**config.mk**
```make
export PLATFORM = ihp-sg13g2
export DESIGN_NAME = pwm_ramp_ctrl_flat
export DESIGN_NICKNAME = d
export VERILOG_FILES = /design/src/rtl/pwm_ramp_ctrl_if.sv /design/src/rtl/pwm_ramp_ctrl.sv /design/src/flat_wrapper.sv
export SDC_FILE = /design/constraint.sdc
export NUM_CORES = 1
export LEC_CHECK = 0
export ABC_AREA = 1
export ABC_CLOCK_PERIOD_IN_PS = 1700
export BUFFER_PORTS_ARGS = -buffer_cell sg13g2_buf_4
export CAP_MARGIN = 30
export CORE_ASPECT_RATIO = 0.7
export CORE_MARGIN = 20
export CORE_UTILIZATION = 33
export DETAILED_ROUTE_END_ITERATION = 8
export GPL_TIMING_DRIVEN = 0
export HOLD_SLACK_MARGIN = 0.12
export PLACE_DENSITY = 0.5
export SYNTH_ARGS = -nofsm -noshare
export SYNTH_HDL_FRONTEND = slang
export SYNTH_SLANG_ARGS = --single-unit
export TNS_END_PERCENT = 1
```
**constraint.sdc**
```tcl
create_clock -name clk -period 1.7 [get_ports clk]
set_input_delay 0.34 -clock clk [delete_from_list [all_inputs] [get_ports clk]]
set_output_delay 0.34 -clock clk [all_outputs]
set_load 0.005 [all_outputs]
```
**src/rtl/pwm_ramp_ctrl_if.sv**
```systemverilog
// Command channel into pwm_ramp_ctrl: valid/ready handshake carrying the
// target duty, PWM range, ramp step and enable request.
interface pwm_ramp_ctrl_if #(
    parameter int WIDTH  = 8,
    parameter int STEP_W = 4
);
    logic              cmd_valid;
    logic              cmd_ready;
    logic [WIDTH-1:0]  cmd_target;
    logic [WIDTH-1:0]  cmd_range;
    logic [STEP_W-1:0] cmd_step;
    logic              cmd_enable;

    modport master (
        output cmd_valid,
        output cmd_target,
        output cmd_range,
        output cmd_step,
        output cmd_enable,
        input  cmd_ready
    );

    modport slave (
        input  cmd_valid,
        input  cmd_target,
        input  cmd_range,
        input  cmd_step,
        input  cmd_enable,
        output cmd_ready
    );
endinterface

```
**src/rtl/pwm_ramp_ctrl.sv**
```systemverilog
// Ramp sequencer for the PWM unit: walks pwm_value toward a commanded duty
// one step per PWM period so duty and range only change on period edges.
// Ports: clk, reset (sync, active-high), cmd (slave command channel),
// pwm_period (end-of-period pulse), pwm_value/pwm_range/pwm_en (to PWM unit),
// busy (ramp in progress), done (one-cycle completion pulse).
module pwm_ramp_ctrl #(
    parameter int WIDTH  = 8,
    parameter int STEP_W = 4
) (
    input  logic             clk,
    input  logic             reset,
    pwm_ramp_ctrl_if.slave   cmd,
    input  logic             pwm_period,
    output logic [WIDTH-1:0] pwm_value,
    output logic [WIDTH-1:0] pwm_range,
    output logic             pwm_en,
    output logic             busy,
    output logic             done
);

    typedef enum logic {
        IDLE,
        RAMP
    } state_t;

    state_t state;

    // Command fields captured at acceptance; the range is held back until
    // the first period edge so a running PWM never sees a mid-period change.
    logic [WIDTH-1:0]  sh_target;
    logic [WIDTH-1:0]  sh_range;
    logic [STEP_W-1:0] sh_step;
    logic              sh_disable;

    logic              accept;
    logic [WIDTH-1:0]  sat_target;
    logic              up;
    logic [WIDTH:0]    diff;
    logic [WIDTH:0]    step_ext;
    logic [WIDTH-1:0]  step_n;
    logic              arrive;

    assign cmd.cmd_ready = (state == IDLE) & ~reset;
    assign accept        = cmd.cmd_valid & cmd.cmd_ready;
    assign busy          = (state == RAMP);

    // A disable request always ramps to zero; otherwise the duty is
    // clamped so it can never exceed the range it will run under.
    always_comb begin
        sat_target = '0;
        if (cmd.cmd_enable) begin
            if (cmd.cmd_target > cmd.cmd_range)
                sat_target = cmd.cmd_range;
            else
                sat_target = cmd.cmd_target;
        end
    end

    // Distance is computed one bit wider so the subtraction cannot wrap.
    assign up       = sh_target > pwm_value;
    assign diff     = up ? ({1'b0, sh_target} - {1'b0, pwm_value})
                         : ({1'b0, pwm_value} - {1'b0, sh_target});
    assign step_ext = (WIDTH+1)'(sh_step);
    assign step_n   = WIDTH'(sh_step);
    assign arrive   = (sh_step == '0) | (diff <= step_ext);

    always_ff @(posedge clk) begin
        if (reset) begin
            state      <= IDLE;
            pwm_value  <= '0;
            pwm_range  <= '1;
            pwm_en     <= 1'b0;
            done       <= 1'b0;
            sh_target  <= '0;
            sh_range   <= '0;
            sh_step    <= '0;
            sh_disable <= 1'b0;
        end else begin
            done <= 1'b0;
            unique case (state)
                IDLE: begin
                    if (accept) begin
                        sh_target  <= sat_target;
                        sh_range   <= cmd.cmd_range;
                        sh_step    <= cmd.cmd_step;
                        sh_disable <= ~cmd.cmd_enable;
                        if (!pwm_en && !cmd.cmd_enable) begin
                            // Already off: nothing to ramp.
                            done <= 1'b1;
                        end else begin
                            state <= RAMP;
                            if (!pwm_en) begin
                                // Start from zero duty; no running
                                // period to protect, so range goes now.
                                pwm_range <= cmd.cmd_range;
                                pwm_value <= '0;
                                pwm_en    <= 1'b1;
                            end
                        end
                    end
                end
                RAMP: begin
                    if (pwm_period) begin
                        pwm_range <= sh_range;
                        if (arrive) begin
                            pwm_value <= sh_target;
                            done      <= 1'b1;
                            state     <= IDLE;
                            if (sh_disable)
                                pwm_en <= 1'b0;
                        end else if (up) begin
                            pwm_value <= pwm_value + step_n;
                        end else begin
                            pwm_value <= pwm_value - step_n;
                        end
                    end
                end
            endcase
        end
    end

    a_done_not_busy: assert property (
        @(posedge clk) disable iff (reset) !(done && busy)
    );

    a_value_in_range: assert property (
        @(posedge clk) disable iff (reset) done |-> (pwm_value <= pwm_range)
    );

endmodule

```
**src/flat_wrapper.sv**
```systemverilog
// flat-port wrapper written by rule: the top's interface ports become plain ports
module pwm_ramp_ctrl_flat 
#(
    parameter int WIDTH  = 8,
    parameter int STEP_W = 4
)
  (clk, reset, pwm_period, pwm_value, pwm_range, pwm_en, busy, done, cmd_cmd_valid, cmd_cmd_target, cmd_cmd_range, cmd_cmd_step, cmd_cmd_enable, cmd_cmd_ready);
  pwm_ramp_ctrl_if #(.WIDTH(WIDTH), .STEP_W(STEP_W)) cmd_i ();
  input  logic clk;
  input  logic reset;
  input  logic pwm_period;
  output logic [WIDTH-1:0] pwm_value;
  output logic [WIDTH-1:0] pwm_range;
  output logic pwm_en;
  output logic busy;
  output logic done;
  input wire logic [$bits(cmd_i.cmd_valid)-1:0] cmd_cmd_valid;
  input wire logic [$bits(cmd_i.cmd_target)-1:0] cmd_cmd_target;
  input wire logic [$bits(cmd_i.cmd_range)-1:0] cmd_cmd_range;
  input wire logic [$bits(cmd_i.cmd_step)-1:0] cmd_cmd_step;
  input wire logic [$bits(cmd_i.cmd_enable)-1:0] cmd_cmd_enable;
  output wire logic [$bits(cmd_i.cmd_ready)-1:0] cmd_cmd_ready;
  assign cmd_i.cmd_valid = cmd_cmd_valid;
  assign cmd_i.cmd_target = cmd_cmd_target;
  assign cmd_i.cmd_range = cmd_cmd_range;
  assign cmd_i.cmd_step = cmd_cmd_step;
  assign cmd_i.cmd_enable = cmd_cmd_enable;
  assign cmd_cmd_ready = cmd_i.cmd_ready;
  pwm_ramp_ctrl #(.WIDTH(WIDTH), .STEP_W(STEP_W)) u_core (.clk(clk), .reset(reset), .cmd(cmd_i), .pwm_period(pwm_period), .pwm_value(pwm_value), .pwm_range(pwm_range), .pwm_en(pwm_en), .busy(busy), .done(done));
endmodule
```
==> out/metrics.csv, run 1 <==
stage;metric;value;unit
global_routing;total track usage;0.0672;
synth;main combinational cell family by area after synthesis;simple AND/OR/NAND/NOR gates;
timing;Final Cycle Share;1.27;
placement;Placed Area;6230;um^2
placement;hpwl dp;10900;um
detailed_routing;vias post-DR;3071;
synth;Simple-Gate Fraction of Synth Area;0.259;
detailed_routing;DRT Wirelength;13400;um
cts;CTS H-tree depth;3;
synth;top cell type's share of synthesized area;0.378;
worst_setup_path;R2R cell count;24;
synth;Post-Synthesis Cells;431;
timing;final worst slack;-0.457;ns
power;leakage;545;nW
global_routing;vias in the first global route;3213;
power;Worst VDD drop;6.33;mV
hold_path;Hold Crit Depth;2;
synth;xor-xnor portion of the synthesized cell area;0.0504;
cts;Post-CTS Hold Fix Bufs;0;
floorplanning;site row count;27;
synth;main flop type after synthesis;dfrbpq_1;
synth;syn avg cell area;12.0;um^2
worst_setup_path;WP data required;1.75;ns
hold_path;hold crit path type;reg2reg;
floorplanning;Tapcell Cnt;0;
placement;input/output buffers;44;
cts;Clock Latency Late Sink;0.18;ns
run_status;violated checks;setup timing;
timing;RSZ-0062 raised after global routing;true;
cts;CTS Buffer Depth;2;
placement;gp weighted congestion;0.517;
detailed_routing;wire per inst;23.4;um
cts;clock sinks;40;
synth;FF+latch count, synth;40;
global_routing;first-pass GRT wire length;20900;um
worst_setup_path;Worst Setup End Kind;flip-flop;
synth;sequential-to-total area share from yosys stat;0.378;
floorplanning;DIE HEIGHT;145;um
finish;fraction of layout cells with a size suffix above 1;0.200;
synth;Synth Warn #;1;
synth;multiplexer area fraction after synthesis;0;
floorplanning;core area;15200;um^2
finish;most frequent cells in the layout;66 x nand2_1, 59 x inv_1, 59 x o21ai_1;
cts;TritonCTS Buffers;9;
timing;Max Clk Rate;464;MHz
finish;# diodes;0;
floorplanning;Starting Density;0.340;
power;Final Power;3.03;mW
timing;Clock Skew;0.00312;ns
run_status;status;finished, violations left;
synth;post-synthesis compound-gate area fraction;0.215;
detailed_routing;drt pass-1 iters;4;
synth;Cell Area, Synth;5180;um^2
timing;Relative slew margins;0.901;
timing;final count of negative-setup-slack endpoints;12;
timing;Worst Tran Pin Value;0.249;ns
timing;Final Slew Violations;0;
floorplanning;die width;190;um
floorplanning;I/O pins;45;
finish;fin nets;595;
detailed_routing;Detailed Route Iter0 Violations;125;
global_routing;largest net degree at the start of global routing;9;
global_routing;grt ovf;0;
timing;endpoints failing hold;0;
power;pwr dens;434;nW/um^2
timing;fin crit period;2.16;ns
cts;CTS tree;built;
worst_setup_path;CP Launch Type;flip-flop;
cts;clock-pin slew on the worst setup and hold paths;0.03;ns
floorplanning;full die area;27500;um^2
finish;final instance area;6970;um^2
job;count of maximum capacitance violations;0;
finish;Register Area;1970;um^2
timing;max-fanout violation count;0;
finish;synth-to-layout area growth;34.6;%
worst_setup_path;crit-path max FO;5;
synth;area leader, netlist;dfrbpq_1;
cts;CTS root buf;buf_8;
detailed_routing;DRT antenna net count;0;
finish;Fillers;982;
synth;top cells by area, synth;dfrbpq_1 38%, nand2_1 11%, a21oi_1 11%;
worst_setup_path;worst path arrival time;2.21;ns
detailed_routing;Post-route DRC;0;
worst_setup_path;critical path type;reg2reg;
synth;Synth cell types;24;
finish;commonest non-fill, non-tap cell in the layout;nand2_1;
finish;Multi-input gate area;2840;um^2
global_routing;initial antenna violation count;0;
detailed_routing;routed vias/inst;5.34;
## critical path, stage by stage, from the launching register on
cell and delay (ns):
dfrbpq_2 0.20, inv_1 0.07, nor2_2 0.06, nor2_2 0.06, inv_2 0.05, nor2_2 0.08
nand2_2 0.07, nand2_2 0.04, nand2_2 0.05, nand2_2 0.05, nand2_2 0.09, buf_8 0.10
inv_2 0.05, nand2_1 0.06, xnor2_1 0.11, nand2b_1 0.12, nand2_2 0.06, nand3_1 0.12
nand3_1 0.11, buf_1 0.09, nand3b_1 0.11, nand3_1 0.06, nand2_1 0.05, o21ai_1 0.09
a21oi_1 0.07
## synth_stat cells, types with 5 or more instances
master,count
nand2_1,76
xnor2_1,14
nand2b_1,9
nor3_1,6
inv_1,64
nor2b_1,5
o21ai_1,59
nand3_1,21
buf_1,11
a21oi_1,60
nor2_1,40
dfrbpq_1,40
## layout make-up
class | instances | area share
multi-input combinational | 309 | 0.408
sequential | 40 | 0.283
timing repair buffer | 89 | 0.156
inverter | 68 | 0.0559
tie | 40 | 0.0416
clock buffer | 16 | 0.0377
buffer | 13 | 0.0182
## per-layer routing
metal | GRT usage | wire length (um) | vias to the layer above | share of wire
Metal5 | 0 | 0 | - | 0
Metal4 | 0 | 148 | 0 | 0.011
Metal3 | 0.131 | 7150 | 29 | 0.53
Metal2 | 0.138 | 6130 | 1370 | 0.46
Metal1 | - | - | 1672 | -
## final timing paths
check | slack (ns) | end | from
max | -0.46 | u_core.pwm_value[6]$_SDFFE_PP0P_ | u_core.pwm_value[4]$_SDFFE_PP0P_
max reg2reg | -0.46 | u_core.pwm_value[6]$_SDFFE_PP0P_ | u_core.pwm_value[4]$_SDFFE_PP0P_
min | 0.29 | u_core.sh_range[1]$_SDFFE_PP0P_ | u_core.sh_range[1]$_SDFFE_PP0P_
min reg2reg | 0.29 | u_core.sh_range[1]$_SDFFE_PP0P_ | u_core.sh_range[1]$_SDFFE_PP0P_
## registers in the layout, summed over array words and instances, names as in the netlist
name and count:
u_core.busy 1, u_core.done 1, u_core.pwm_en 1, u_core.pwm_range 8, u_core.pwm_value 8, u_core.sh_disable 1, u_core.sh_range 8, u_core.sh_step 4
u_core.sh_target 8
## repair_timing
item,4_1_cts,5_1_grt
gates resized for setup,48,9
setup buffers,24,6
pin swaps,15,10
endpoints found under the setup margin,20,23
## logic make-up (layout without fill, tap and decap cells)
kind of cell,count (synthesis),after routing
buffers and inverters,81,186
AND/OR/NAND/NOR,169,169
AO/OA/AOI/OAI,122,122
other,1,40
XOR/XNOR,18,18
flip-flops,40,40
## stage by stage
stage	TNS [ns]	hold slack, ns	setup WS (ns)	utilization	std cells
2_1_floorplan	-0.997	0.272	-0.113	-	470
3_3_place_gp	-9.27	0.285	-0.578	0.402	514
3_5_place_dp	-13.17	0.288	-0.875	0.409	529
4_1_cts	-4.36	0.296	-0.414	0.452	569
5_1_grt	-8.52	0.318	-0.694	0.458	575
6_report	-4.69	0.294	-0.457	0.458	575
## power by group
| group | internal (mW) | switching [mW] |
|---|---|---|
| clock network | 0.435 | 0.276 |
| registers | 1.33 | 0.0276 |
| logic | 0.456 | 0.505 |
Note: power is estimated with default switching activity, not from simulation.
==> run 2, diff against run 1 <==
Settings changed: CORE_MARGIN 20 to 17.
==> run 2 against run 1 <==
The flow still finishes with violations (setup timing). Power grew 2.0%. Non-clock buffer count grew 19. Clock power shrank 2%. Fmax shrank 2.8%. Cell area grew 3.6%. Die area shrank 7.2%. Global-route usage grew 0.39 points. Sequential power is essentially flat. Sequential share of layout area shrank 0.91 points. Critical path depth shrank 1. Combinational power grew 8%.
==> out/metrics.csv, run 2 (same netlist as run 1, synthesis figures left out) <==
stage;metric;value;unit;change
run_status;status;finished, violations left;;
run_status;violated checks;setup timing;;
power;Final Power;3.09;mW;+2.0%
cts;Clock Latency Late Sink;0.18;ns;about the same
power;pwr dens;428;nW/um^2;-1.5%
worst_setup_path;Worst Setup End Kind;flip-flop;;
timing;Final Cycle Share;1.31;;+0.0372
cts;CTS tree;built;;
finish;synth-to-layout area growth;39.4;%;
worst_setup_path;WP data required;1.74;ns;about the same
worst_setup_path;critical path's largest stage delay;0.22;ns;+0.02 ns
timing;Clock Skew;0.00465;ns;+0.00152 ns
global_routing;first-pass GRT wire length;20500;um;-1.9%
power;Worst VDD drop;5.88;mV;-7.2%
worst_setup_path;critical path type;reg2reg;;
floorplanning;I/O pins;45;;unchanged
timing;RSZ-0062 raised after global routing;true;;
timing;max-fanout violation count;0;;unchanged
placement;Place WS;-0.890;ns;-0.0147 ns
cts;CTS Buffer Depth;2;;unchanged
finish;fraction of layout cells with a size suffix above 1;0.226;;+0.0256
floorplanning;core area;15200;um^2;unchanged
detailed_routing;routed vias/inst;5.37;;+0.52%
cts;CTS H-tree depth;3;;unchanged
timing;fin crit period;2.22;ns;+0.0632 ns
timing;Worst Tran Pin Value;0.236;ns;-0.0127 ns
floorplanning;DIE HEIGHT;139;um;-4.1%
detailed_routing;DRT antenna net count;0;;unchanged
power;clock power share;0.225;;-0.010
floorplanning;site row count;27;;unchanged
placement;gp weighted congestion;0.481;;-7.0%
power;internal power;2.26;mW;+1.9%
global_routing;grt Metal3 use;0.141;;+0.00986
worst_setup_path;Buf+Inv Stages, Crit Path;11;;+6
finish;Multi-input gate area;2900;um^2;+2.0%
global_routing;grt ovf;0;;unchanged
floorplanning;Starting Density;0.340;;unchanged
finish;final core utilization;0.474;;+0.0164
floorplanning;Tapcell Cnt;0;;unchanged
global_routing;largest net degree at the start of global routing;9;;unchanged
floorplanning;die width;184;um;-3.2%
detailed_routing;wire per inst;22.4;um;-4.0%
finish;most frequent cells in the layout;72 x buf_1, 61 x nand2_1, 59 x o21ai_1;;
global_routing;initial antenna violation count;0;;unchanged
cts;clock-pin slew on the worst setup and hold paths;0.03;ns;about the same
timing;Relative slew margins;0.906;;+0.00507
detailed_routing;DRT Wirelength;13300;um;-0.79%
worst_setup_path;worst path arrival time;2.26;ns;+0.05 ns
power;Switching Share;0.267;;+0.000465
global_routing;vias in the first global route;3310;;+3.0%
global_routing;total track usage;0.0711;;+0.00389
cts;CTS root buf;buf_8;;
worst_setup_path;crit path cell chain;buf_8 > nand2_2 > o21ai_1 > nand2_2 > buf_1 > buf_1 > buf_1 > buf_1 > buf_1 > buf_1 > buf_1 > buf_1 > o21ai_1 > xnor2_1 > nand2b_1 > nand3_1 > nand2_1 > nand2_2 > buf_8 > buf_16 > a21oi_1 > o21ai_1 > a21oi_1;;
detailed_routing;drt pass-1 iters;4;;unchanged
timing;final worst slack;-0.520;ns;-0.0632 ns
cts;TritonCTS Buffers;9;;unchanged
placement;hpwl dp;10600;um;-2.3%
global_routing;Most Crowded Layer GR;Metal2;;
worst_setup_path;Most common cell on crit path;buf_1;;
detailed_routing;Post-route DRC;0;;unchanged
hold_path;hold crit path type;reg2reg;;
timing;endpoints failing hold;0;;unchanged
finish;final instance area;7220;um^2;+3.6%
global_routing;Metal2 Use GR;0.143;;+0.00490
global_routing;Metal4 Usage GRT;0;;unchanged
placement;input/output buffers;44;;unchanged
timing;final count of negative-setup-slack endpoints;13;;+1
floorplanning;full die area;25500;um^2;-7.2%
finish;commonest non-fill, non-tap cell in the layout;buf_1;;
power;leakage;533;nW;-2.3%
cts;clock sinks;40;;unchanged
power;Switch Pwr;826;uW;+2.2%
job;count of maximum capacitance violations;0;;unchanged
finish;# diodes;0;;unchanged
power;Gate power share;0.335;;+0.018
worst_setup_path;crit-path max FO;8;;+3
detailed_routing;Detailed Route Iter0 Violations;182;;+46%
finish;Fillers;974;;-0.81%
worst_setup_path;CP Launch Type;flip-flop;;
finish;fin nets;614;;+3.2%
timing;hold slack;0.295;ns;+0.000520 ns
detailed_routing;vias post-DR;3189;;+3.8%
worst_setup_path;Critical Path Slowest Stage Cell;dfrbpq_2;;
worst_setup_path;CP delay by family, top;buffers and inverters;;
timing;Max Clk Rate;450;MHz;-2.8%
power;Seq pwr share;0.439;;-0.009
timing;Final Slew Violations;0;;unchanged
placement;Placed Area;6230;um^2;unchanged
finish;Register Area;1980;um^2;+0.28%
run 2: changes by cell type in the layout (fill, tap and decap cells not counted), sizes merged:
cell / previous run / this run
buf: 118 / 137
run 2: final cells by class:
cell class / instances / share of cell area
multi-input combinational: 309 / 0.401
buffer: 13 / 0.0176
sequential: 40 / 0.274
tie: 40 / 0.0402
inverter: 68 / 0.0575
clock buffer: 16 / 0.0364
timing repair buffer: 108 / 0.173
run 2: routing by layer:
layer | vias up | wire length, um
Metal1 | 1714 | -
Metal2 | 1422 | 5990
Metal3 | 51 | 7120
Metal4 | 2 | 193
Metal5 | - | 11
run 2: worst paths after layout:
kind                                     from  cells past startpoint  slack (ns)                               end
max reg2reg  u_core.pwm_value[2]$_SDFFE_PP0P_                     23       -0.52  u_core.pwm_value[6]$_SDFFE_PP0P_
min           u_core.sh_range[1]$_SDFFE_PP0P_                      2        0.29   u_core.sh_range[1]$_SDFFE_PP0P_
min reg2reg   u_core.sh_range[1]$_SDFFE_PP0P_                      2        0.29   u_core.sh_range[1]$_SDFFE_PP0P_
max          u_core.pwm_value[2]$_SDFFE_PP0P_                     23       -0.52  u_core.pwm_value[6]$_SDFFE_PP0P_
run 2: per-stage QoR:
step                setup TNS [ns]  std cells
CTS                          -4.09        574
detailed placement          -13.21        529
finish                       -5.37        594
global placement             -8.99        514
global route                 -7.70        594
floorplan                   -0.997        470
run 2: repair_timing:
action,CTS,global route
endpoints found under the setup margin,20,21
hold buffers,0,0
setup buffers,29,20
gates resized for setup,52,30
pin swaps,13,22
run 2: power by group through the flow:
stage	Combinational (mW)	Clock, mW	Sequential, mW
floorplan	0.508	0	1.36
global placement	0.712	0	1.37
detailed placement	0.743	0	1.37
CTS	0.929	0.719	1.36
global route	1.13	0.760	1.36
finish	1.04	0.696	1.36
run 2: worst register-to-register path, stage delays in order (launching register included):
cell	delay, ns
dfrbpq_2	0.22
buf_8	0.09
nand2_2	0.06
o21ai_1	0.06
nand2_2	0.09
buf_1	0.08
buf_1	0.06
buf_1	0.07
buf_1	0.07
buf_1	0.07
buf_1	0.07
buf_1	0.07
buf_1	0.07
o21ai_1	0.10
xnor2_1	0.18
nand2b_1	0.12
nand3_1	0.11
nand2_1	0.07
nand2_2	0.08
buf_8	0.10
buf_16	0.08
a21oi_1	0.07
o21ai_1	0.06
a21oi_1	0.07
